## src/rtl/pipe_ctrl_pkg.sv

```systemverilog
// Shared types for the pipeline hazard controller: run/halt state, counter width
// and the bundle of PC / pipeline-register control strobes.
package pipe_ctrl_pkg;

  localparam int CNT_W_DEFAULT = 32;

  typedef enum logic {
    ST_RUN  = 1'b0,
    ST_HALT = 1'b1
  } state_t;

  typedef struct packed {
    logic pc_en;
    logic pc_redirect;
    logic ifid_en;
    logic ifid_clr;
    logic idex_clr;
  } ctrl_t;

endpackage

```

## src/rtl/pipeline_hazard_ctrl_perf_counter.sv

```systemverilog
// Free-running performance counter with synchronous clear and count enable;
// wraps to zero on overflow.
module perf_counter #(
  parameter int CNT_W = 32
) (
  input  logic             clk,
  input  logic             clr,
  input  logic             en,
  output logic [CNT_W-1:0] count
);

  always_ff @(posedge clk) begin
    if (clr) begin
      count <= '0;
    end else if (en) begin
      count <= count + 1'b1;
    end
  end

endmodule

```

## src/rtl/pipeline_hazard_ctrl.sv

```systemverilog
// Stall/flush/halt sequencer for the 5-stage pipeline, with RUN/HALT state and
// performance counters for prediction-accuracy reporting.
module pipeline_hazard_ctrl
  import pipe_ctrl_pkg::*;
#(
  parameter int CNT_W = CNT_W_DEFAULT
) (
  input  logic             clk,
  input  logic             rst,
  input  logic             go,
  input  logic             bubble,
  input  logic             br_valid_ex,
  input  logic             br_mispredict,
  input  logic             halt_ex,
  output logic             pc_en,
  output logic             pc_redirect,
  output logic             ifid_en,
  output logic             ifid_clr,
  output logic             idex_clr,
  output logic             halted,
  output logic [CNT_W-1:0] cycle_cnt,
  output logic [CNT_W-1:0] stall_cnt,
  output logic [CNT_W-1:0] branch_cnt,
  output logic [CNT_W-1:0] miss_cnt
);

  state_t state;
  ctrl_t  ctrl;
  logic   mis;
  logic   run;
  logic   stall_en;
  logic   branch_en;
  logic   miss_en;

  assign mis = br_valid_ex & br_mispredict;
  assign run = (state == ST_RUN) & ~rst;

  // Priority: reset, halt state, halt_ex, mispredict flush, load-use bubble, normal flow.
  always_comb begin
    ctrl = '0;
    if (rst) begin
      ctrl.ifid_clr = 1'b1;
      ctrl.idex_clr = 1'b1;
    end else if (state == ST_RUN) begin
      if (halt_ex) begin
        ctrl = '0;
      end else if (mis) begin
        ctrl = '1;
      end else if (bubble) begin
        ctrl.idex_clr = 1'b1;
      end else begin
        ctrl.pc_en   = 1'b1;
        ctrl.ifid_en = 1'b1;
      end
    end
  end

  assign pc_en       = ctrl.pc_en;
  assign pc_redirect = ctrl.pc_redirect;
  assign ifid_en     = ctrl.ifid_en;
  assign ifid_clr    = ctrl.ifid_clr;
  assign idex_clr    = ctrl.idex_clr;

  always_ff @(posedge clk) begin
    if (rst) begin
      state  <= ST_RUN;
      halted <= 1'b0;
    end else begin
      case (state)
        ST_RUN: begin
          if (halt_ex) begin
            state  <= ST_HALT;
            halted <= 1'b1;
          end
        end
        ST_HALT: begin
          if (go) begin
            state  <= ST_RUN;
            halted <= 1'b0;
          end
        end
        default: begin
          state  <= ST_RUN;
          halted <= 1'b0;
        end
      endcase
    end
  end

  // A halting instruction suppresses branch accounting and wins over any stall.
  assign stall_en  = run & ~halt_ex & ~mis & bubble;
  assign branch_en = run & ~halt_ex & br_valid_ex;
  assign miss_en   = run & ~halt_ex & mis;

  perf_counter #(.CNT_W(CNT_W)) u_cycle_cnt (
    .clk   (clk),
    .clr   (rst),
    .en    (run),
    .count (cycle_cnt)
  );

  perf_counter #(.CNT_W(CNT_W)) u_stall_cnt (
    .clk   (clk),
    .clr   (rst),
    .en    (stall_en),
    .count (stall_cnt)
  );

  perf_counter #(.CNT_W(CNT_W)) u_branch_cnt (
    .clk   (clk),
    .clr   (rst),
    .en    (branch_en),
    .count (branch_cnt)
  );

  perf_counter #(.CNT_W(CNT_W)) u_miss_cnt (
    .clk   (clk),
    .clr   (rst),
    .en    (miss_en),
    .count (miss_cnt)
  );

endmodule
```

## config.mk

```make
export PLATFORM = ihp-sg13g2
export DESIGN_NAME = pipeline_hazard_ctrl
export DESIGN_NICKNAME = d
export VERILOG_FILES = /design/src/rtl/pipe_ctrl_pkg.sv /design/src/rtl/pipeline_hazard_ctrl_perf_counter.sv /design/src/rtl/pipeline_hazard_ctrl.sv
export SDC_FILE = /design/constraint.sdc
export NUM_CORES = 1
export LEC_CHECK = 0
export BUFFER_PORTS_ARGS = -buffer_cell sg13g2_buf_2
export CAP_MARGIN = 20
export CORE_UTILIZATION = 52
export CTS_BUF_LIST = sg13g2_buf_4 sg13g2_buf_8
export CTS_CLUSTER_DIAMETER = 40
export DETAILED_ROUTE_END_ITERATION = 8
export MAX_ROUTING_LAYER = Metal4
export PLACE_DENSITY = 0.8
export SLEW_MARGIN = 30
export SYNTH_ARGS = -nofsm -noshare
export SYNTH_HDL_FRONTEND = slang
export SYNTH_SLANG_ARGS = --single-unit
```

## constraint.sdc

```tcl
create_clock -name clk -period 1.4 [get_ports clk]
set_clock_uncertainty 0.05 [all_clocks]
set_input_delay 0.07 -clock clk [delete_from_list [all_inputs] [get_ports clk]]
set_output_delay 0.07 -clock clk [all_outputs]
set_load 0.02 [all_outputs]
```

# Yosys cells after proc, flatten, opt, wreduce, memory -nomap -nowiden

Index checks and enable logic that the tools add are counted.

Add/sub/neg operators: 4
Equal/unequal tests: 2
Multiplexer cells: 15
Bitwise operators: 11
Reductions and logical operators: 1

Operators with widths:

| kind                    | number |
|---|---|
| $add A32 B1 Y32 const B | 4 |
| $mux W5                 | 2 |
| $mux W1                 | 9 |
| $and A1 B1 Y1           | 7 |
| $ne A2 B2 Y1 const B    | 2 |
| $not A1 Y1              | 4 |
| $pmux W1 S2             | 2 |
| $mux W3                 | 1 |
| $mux W2                 | 1 |
| $reduce_and A2 Y1       | 1 |

Register bits: 130

# Depth between registers and ports, before layout

Gate-level depths: netlist of the first run.

Word-level depth: 5
Depth in mapped cells: 9

# Cells and area by module

From an unflattened synthesis of the first run, not the netlist that was laid out.

Cells, all modules: 761
Area, all modules: 12,822.3 µm²

By module, submodules not included:

| module               | instances | cells an instance | area each (µm²) | seq. area each (µm²) |
|---|---|---|---|---|
| perf_counter         | 4         | 184               | 3,129.8         | 1,567.6 |
| pipeline_hazard_ctrl | 1         | 25                | 303.0           | 98.0 |

# Worst setup path after synthesis of the first run

OpenSTA, ideal clock, no wires.

Path kind: reg-to-reg
From: register u_cycle_cnt.count[5]
To: register u_cycle_cnt.count[27]
Setup time: 0.117 ns
Arrival time: 1.218 ns
Required time: 1.233 ns
Setup slack: 0.015 ns
Cell stages (with the launch flop): 6
Clock period less this slack: 1.385 ns
Cells stage by stage: dfrbpq_1 nand4_1 nor4_2 nand4_1 or4_1 nand2_1

Longest elaborated chain between the ends: 1

RTL lines:

| item                   | line                                    | text |
|---|---|---|
| from (decl)            | pipeline_hazard_ctrl_perf_counter.sv:9  | `output logic [CNT_W-1:0] count` |
| from (signal assigned) | pipeline_hazard_ctrl_perf_counter.sv:16 | `count <= count + 1'b1;` |
| $add A32 B1 Y32        | pipeline_hazard_ctrl_perf_counter.sv:16 |  |

No other way between the ends.
A chain may end at the register's enable or synchronous reset.

# Worst setup path in the final report of the first run

From: input port halt_ex
To: register u_miss_cnt.count[22]

Longest elaborated chain between the ends: 3

RTL lines:

| item                        | line                                    | text |
|---|---|---|
| from (decl)                 | pipeline_hazard_ctrl.sv:14              | `input logic halt_ex,` |
| $not A1 Y1                  | pipeline_hazard_ctrl.sv:93              | `assign miss_en = run & ~halt_ex & mis;` |
| $and A1 B1 Y1 (2 in series) | pipeline_hazard_ctrl.sv:93              |  |
| to (signal assigned)        | pipeline_hazard_ctrl_perf_counter.sv:16 |  |
| to (decl)                   | pipeline_hazard_ctrl_perf_counter.sv:9  |  |

No other way between the ends.

==> results of run 1 <==
logic make-up after synthesis:
kind of cell / share of synthesized area
other cells: 0.000596
buf+inv: 0.0426
simple gates: 0.271
compound gates: 0.0520
mux: 0.0149
flops: 0.523
xor+xnor: 0.0954
where the power goes:
part	total, mW	internal (mW)	switching, mW
logic	0.216	0.0698	0.146
registers	5.07	5.06	0.00781
clock network	3.78	2.56	1.22
total	9.06	7.69	1.38
worst max-delay path by stage:
stage                                   startpoint                                   to  slack [ns]
2_1_floorplan    u_cycle_cnt.count[5]$_SDFFE_PP0P_   u_cycle_cnt.count[27]$_SDFFE_PP0P_        0.02
3_3_place_gp                      state$_SDFF_PP0_    u_miss_cnt.count[31]$_SDFFE_PP0P_       -0.01
3_5_place_dp                      state$_SDFF_PP0_    u_miss_cnt.count[31]$_SDFFE_PP0P_       -0.04
4_1_cts                           state$_SDFF_PP0_   u_cycle_cnt.count[26]$_SDFFE_PP0P_      -0.002
5_1_grt        u_branch_cnt.count[10]$_SDFFE_PP0P_  u_branch_cnt.count[30]$_SDFFE_PP0P_       -0.04
6_report                                   halt_ex    u_miss_cnt.count[22]$_SDFFE_PP0P_     -0.0004
routing by layer:
| layer | vias up | wire length (um) | global-route usage |
|---|---|---|---|
| Metal3 | 118 | 10000 | 0.133 |
| Metal2 | 2589 | 14300 | 0.249 |
| Metal4 | 0 | 783 | 0.00377 |
| Metal1 | 3257 | - | - |
| Metal5 | - | 0 | - |
through the flow:
| step | util | std cells | total power, mW |
|---|---|---|---|
| 2_1_floorplan | - | 836 | 5.23 |
| 3_3_place_gp | 0.644 | 1049 | 5.29 |
| 3_5_place_dp | 0.644 | 1049 | 5.29 |
| 4_1_cts | 0.701 | 1108 | 9.09 |
| 5_1_grt | 0.715 | 1132 | 9.32 |
| 6_report | 0.715 | 1132 | 9.06 |
synthesized netlist by cell type, drive strengths merged:
| library cell | instances |
|---|---|
| or2 | 3 |
| mux2 | 10 |
| xor2 | 57 |
| tiehi | 1 |
| dfrbpq | 130 |
| and2 | 18 |
| inv | 23 |
| nand2b | 1 |
| nor2 | 108 |
| nor2b | 12 |
| xnor2 | 23 |
| a22oi | 1 |
| o21ai | 34 |
| nand2 | 41 |
| and3 | 8 |
| or3 | 26 |
| nor3 | 11 |
| buf | 44 |
| a21oi | 29 |
| nand3b | 6 |
| and4 | 9 |
| or4 | 6 |
| a21o | 4 |
| nor4 | 14 |
| nand3 | 45 |
| nand4 | 43 |
cell type report:
class | count | area, um2
clock buffers | 49 | 1160
fillers | 1065 | 6590
inverters | 23 | 125
flip-flops and latches | 130 | 6380
multi-input cells | 509 | 5350
repair buffers | 289 | 2520
clock inverters | 2 | 10.9
tie cells | 130 | 943
registers in the layout (all words and copies together), names as in the netlist:
register and count:
halted 1, state 1, u_branch_cnt.count 32, u_cycle_cnt.count 32
u_miss_cnt.count 32, u_stall_cnt.count 32
worst min-delay path, delay by kind of cell:
family / cells / cell delay (ns)
buffers and inverters: 2 / 0.25
AND/OR/NAND/NOR: 1 / 0.06
timing repair:
item | CTS | global route
setup endpoints to repair | 18 | 69
gates resized for setup | 4 | 28
endpoints found under the hold margin | 4 | 0
hold buffers | 5 | 0
pin swaps | 4 | 22
setup buffers | 3 | 24
==> flow_summary.ini, run 1 <==
[sta]
fin_crit_sh = 1.00
fmax_mhz = 714
fin_tns_setup_ns = -0.000358
worst_slew_pin_slew_ns = 0.267
finalSetupViolCount = 1
rsz0062_at_grt = yes
slew_headroom = 0.894
period_minus_slack_ns = 1.40
drv_slew = 0
whs_ns = 0.0727
hold_viol = 0
worst_slack_ns = -0.000358
drv_fanout = 1

[power_and_ir_drop]
p_per_area_nw_per_um2 = 550
p_leak_nw = 514
peakVddDrop_v = 0.00834

[synth]
synth_top_area_frac = 0.523
yosys_warnings = 1
ys_seq_elements = 130
syn_area_um2 = 12200
ys_types = 34
synth_cells = 707
postSynthAreaPerCell_um2 = 17.2
synth_area_leader_cell = dfrbpq_1
ys_seq_area_frac = 0.523
synth_area_leaders = dfrbpq_1, xor2_1, nor2_1

[global_route]
grt_max_degree = 17
grt_pass1_wl_mm = 38.9
groute.usage.overall = 0.129
antenna_found_initial = 0
grt_pass1_vias = 5996
globalRouteOverflowTotal = 0

[run_status]
violations = fanout limit, setup timing
outcome = complete, but fails checks

[layout]
drive_above_1_share = 0.211
diodes = 0
final_common_cell = buf_2
nNetsFinal = 1139
syn_to_final_growth_pct = 35.5
final_cell_mix = buf_2, tiehi, dfrbpq_1
final_cell_area_um2 = 16500

[route]
drc_errors = 0
routedWlPerCell_um = 22.2
vias = 5964
drt_wl_total_mm = 25.1
via_per_inst = 5.27
first_iter_violations = 302
antenna_left = 0
dr.pass1.iters = 4

[critical_path]
slowest_delay_ns = 0.39
crit_fanout = 5
cp-start-kind = input pin
ff2ff_setup_slack_ns = 0.04
cp.arrival_ns = 1.53
critPathSlowestCell = dlygate4sd3_1
worstPathRequired_ns = 1.53
crit_type = in -> reg
r2r_end = u_cycle_cnt.count[26]$_SDFFE_PP0P_
worst_r2r_path_depth = 7
r2r_start = u_cycle_cnt.count[18]$_SDFFE_PP0P_
cp.depth = 9
path_cells = dlygate4sd3_1 -> buf_8 -> or2_2 -> nor4_2 -> buf_2 -> buf_1 -> and3_2 -> and3_1 -> mux2_1
critPathBufInv = 4
critical_path.top_delay_family = buffers and inverters
endpoint_kind = register

[hold_path]
min_from = rst
min_to = u_miss_cnt.count[14]$_SDFFE_PP0P_
whs_path_depth = 3
hold_class = in -> reg

[floorplanning]
initial_core_util = 0.527
die_w_um = 188
nWellTaps = 0
num_rows = 40
io_pins = 141
core_um2 = 23100
die_area_um2 = 35300
die_h_um = 188

[clock_tree]
cts_sinks = 130
numCtsBuffers = 49
cts.clk_slew.worst_paths_ns = 0.02
clockBufferDepth = 3
cts_tree = done
ctsRootBufferMaster = buf_8
insertion_delay_ns = 0.30
htree_levels = 5

[place]
hpwl_mm = 18.7
port_buffers = 140
place_congestion = 0.660
dpl_cell_area_um2 = 14900
place_worst_setup_slack_ns = -0.0420

[flow_run]
cap_viol_max_count = 0
Power figures use the tool's default switching activity.
==> run 2, diff against run 1 <==
CORE_MARGIN = 22   (was unset)
==> run 2 against run 1 <==
  * The run ends with fanout limit unresolved
  * Hold slack lost 0.043 ns
  * Sequential power is essentially flat
  * Combinational power shrank 6%
  * Core utilization shrank 0.74 points
  * Clock-buffer cell count is the same
  * Via count shrank 0.65%
  * Critical path depth is the same
  * Largest cell class unchanged
  * Largest power group unchanged
==> flow_summary.ini, run 2 (same netlist as run 1, synthesis figures left out) <==
[route]
wirelength_metal2_mm = 13.5
wl_metal3_mm = 10.2
first_iter_violations = 397
drc_errors = 0
routedWlPerCell_um = 22.0
dr.pass1.iters = 4
wl_metal4_um = 719
via_per_inst = 5.33
vias = 5925
antenna_left = 0
drt_wl_total_mm = 24.4

[sta]
period_minus_slack_ns = 1.39
fin_tns_setup_ns = 0
whs_ns = 0.0298
finalSetupViolCount = 0
drv_slew = 0
drv_fanout = 1
rsz0062_at_grt = yes
worst_slew_pin_slew_ns = 0.308
slew_headroom = 0.877
hold_viol = 0
fin_crit_sh = 0.990
fmax_mhz = 722

[place]
dp.cells = 1037
place_congestion = 0.671
port_buffers = 140
hpwl_mm = 18.5

[critical_path]
cp.arrival_ns = 1.51
ff2ff_setup_slack_ns = 0.03
r2r_start = state$_SDFF_PP0_
worstPathRequired_ns = 1.52
cp-start-kind = input pin
crit_fanout = 5
worst_r2r_path_depth = 7
endpoint_kind = register
r2r_end = u_branch_cnt.count[30]$_SDFFE_PP0P_
crit_type = in -> reg

[clock_tree]
cts.clk_slew.worst_paths_ns = 0.02
ctsRootBufferMaster = buf_8
cts_sinks = 130
clockBufferDepth = 3
numCtsBuffers = 49
htree_levels = 5
cts_tree = done
insertion_delay_ns = 0.30

[global_route]
grt_pass1_wl_mm = 37.6
grt_max_degree = 17
globalRouteOverflowTotal = 0
antenna_found_initial = 0
grt_pass1_vias = 5878
groute.usage.overall = 0.116

[layout]
syn_to_final_growth_pct = 34.1
diodes = 0
nNetsFinal = 1119
final-instance-count-excl-fill = 1112
final_common_cell = buf_2
fin_util = 0.707
drive_above_1_share = 0.219
final_cell_mix = buf_2, tiehi, dfrbpq_1

[floorplanning]
die_w_um = 197
num_rows = 40
core_um2 = 23100
die_h_um = 197
die_area_um2 = 38800
initial_core_util = 0.527
io_pins = 141
nWellTaps = 0

[hold_path]
whs_path_depth = 3
min_to = u_miss_cnt.count[12]$_SDFFE_PP0P_
min_from = rst
hold_class = in -> reg

[run_status]
outcome = complete, but fails checks
violations = fanout limit

[power_and_ir_drop]
peakVddDrop_v = 0.0147
p_leak_nw = 515
p_per_area_nw_per_um2 = 553

[flow_run]
cap_viol_max_count = 0
[run 2: cell types whose count changed in the layout (fill, tap and decap cells not counted), moves of 4 or more]
cell,delta
buf_1,-18
dfrbpq_1,-7
dfrbpq_2,+7
buf_8,-4
[run 2: per-layer routing]
| layer | track usage | share of wire | vias to the layer above |
|---|---|---|---|
| Metal2 | 0.215 | 0.55 | 2593 |
| Metal5 | - | 0 | - |
| Metal1 | - | - | 3209 |
| Metal3 | 0.127 | 0.42 | 123 |
| Metal4 | 0.00115 | 0.029 | 0 |
[run 2: worst max-delay path by stage]
stage                                          endpoint  slack (ns)                         startpoint
global placement    u_branch_cnt.count[10]$_SDFFE_PP0P_       0.008                   state$_SDFF_PP0_
global route        u_branch_cnt.count[31]$_SDFFE_PP0P_       -0.06                   state$_SDFF_PP0_
detailed placement   u_stall_cnt.count[29]$_SDFFE_PP0P_       -0.03                   state$_SDFF_PP0_
CTS                  u_cycle_cnt.count[20]$_SDFFE_PP0P_        0.02                   state$_SDFF_PP0_
finish              u_branch_cnt.count[30]$_SDFFE_PP0P_        0.01                            halt_ex
floorplan            u_cycle_cnt.count[27]$_SDFFE_PP0P_        0.02  u_cycle_cnt.count[5]$_SDFFE_PP0P_
[run 2: worst max-delay path: stages]
cell,delay (ns)
dlygate4sd3_1,0.37
buf_4,0.10
nor3_2,0.08
buf_2,0.11
nand4_1,0.20
nor4_2,0.26
buf_2,0.16
nand3_1,0.09
a21oi_1,0.08
[run 2: what timing repair did]
action / in CTS / in global routing
pin swaps: 2 / 20
gates resized for setup: 2 / 37
hold buffers: 6 / 0
hold endpoints to repair: 5 / 0
cloned: 0 / 0
endpoints found under the setup margin: 11 / 68
setup buffers: 5 / 13
[run 2: metrics by stage]
step,power (mW),instance area [um2],setup WS (ns)
after CTS,9.06,16100,0.0169
after floorplan,5.23,13100,0.0152
final,9.02,16300,0.0145
after global routing,9.27,16300,-0.0608
after global placement,5.28,14800,0.00830
after detailed placement,5.29,14800,-0.0289
[run 2: final cells by class]
| class | count | area, um2 |
|---|---|---|
| clock buffers | 49 | 1160 |
| clock inverters | 2 | 10.9 |
| fillers | 1100 | 6760 |
| inverters | 23 | 125 |
| multi-input cells | 509 | 5360 |
| flip-flops and latches | 130 | 6390 |
| tie cells | 130 | 943 |
| repair buffers | 269 | 2330 |
[run 2: power breakdown]
group / internal (mW) / total, mW / switching (mW)
Clock: 2.56 / 3.75 / 1.19
Sequential: 5.06 / 5.07 / 0.0104
Combinational: 0.0635 / 0.203 / 0.139
Total: 7.68 / 9.02 / 1.34
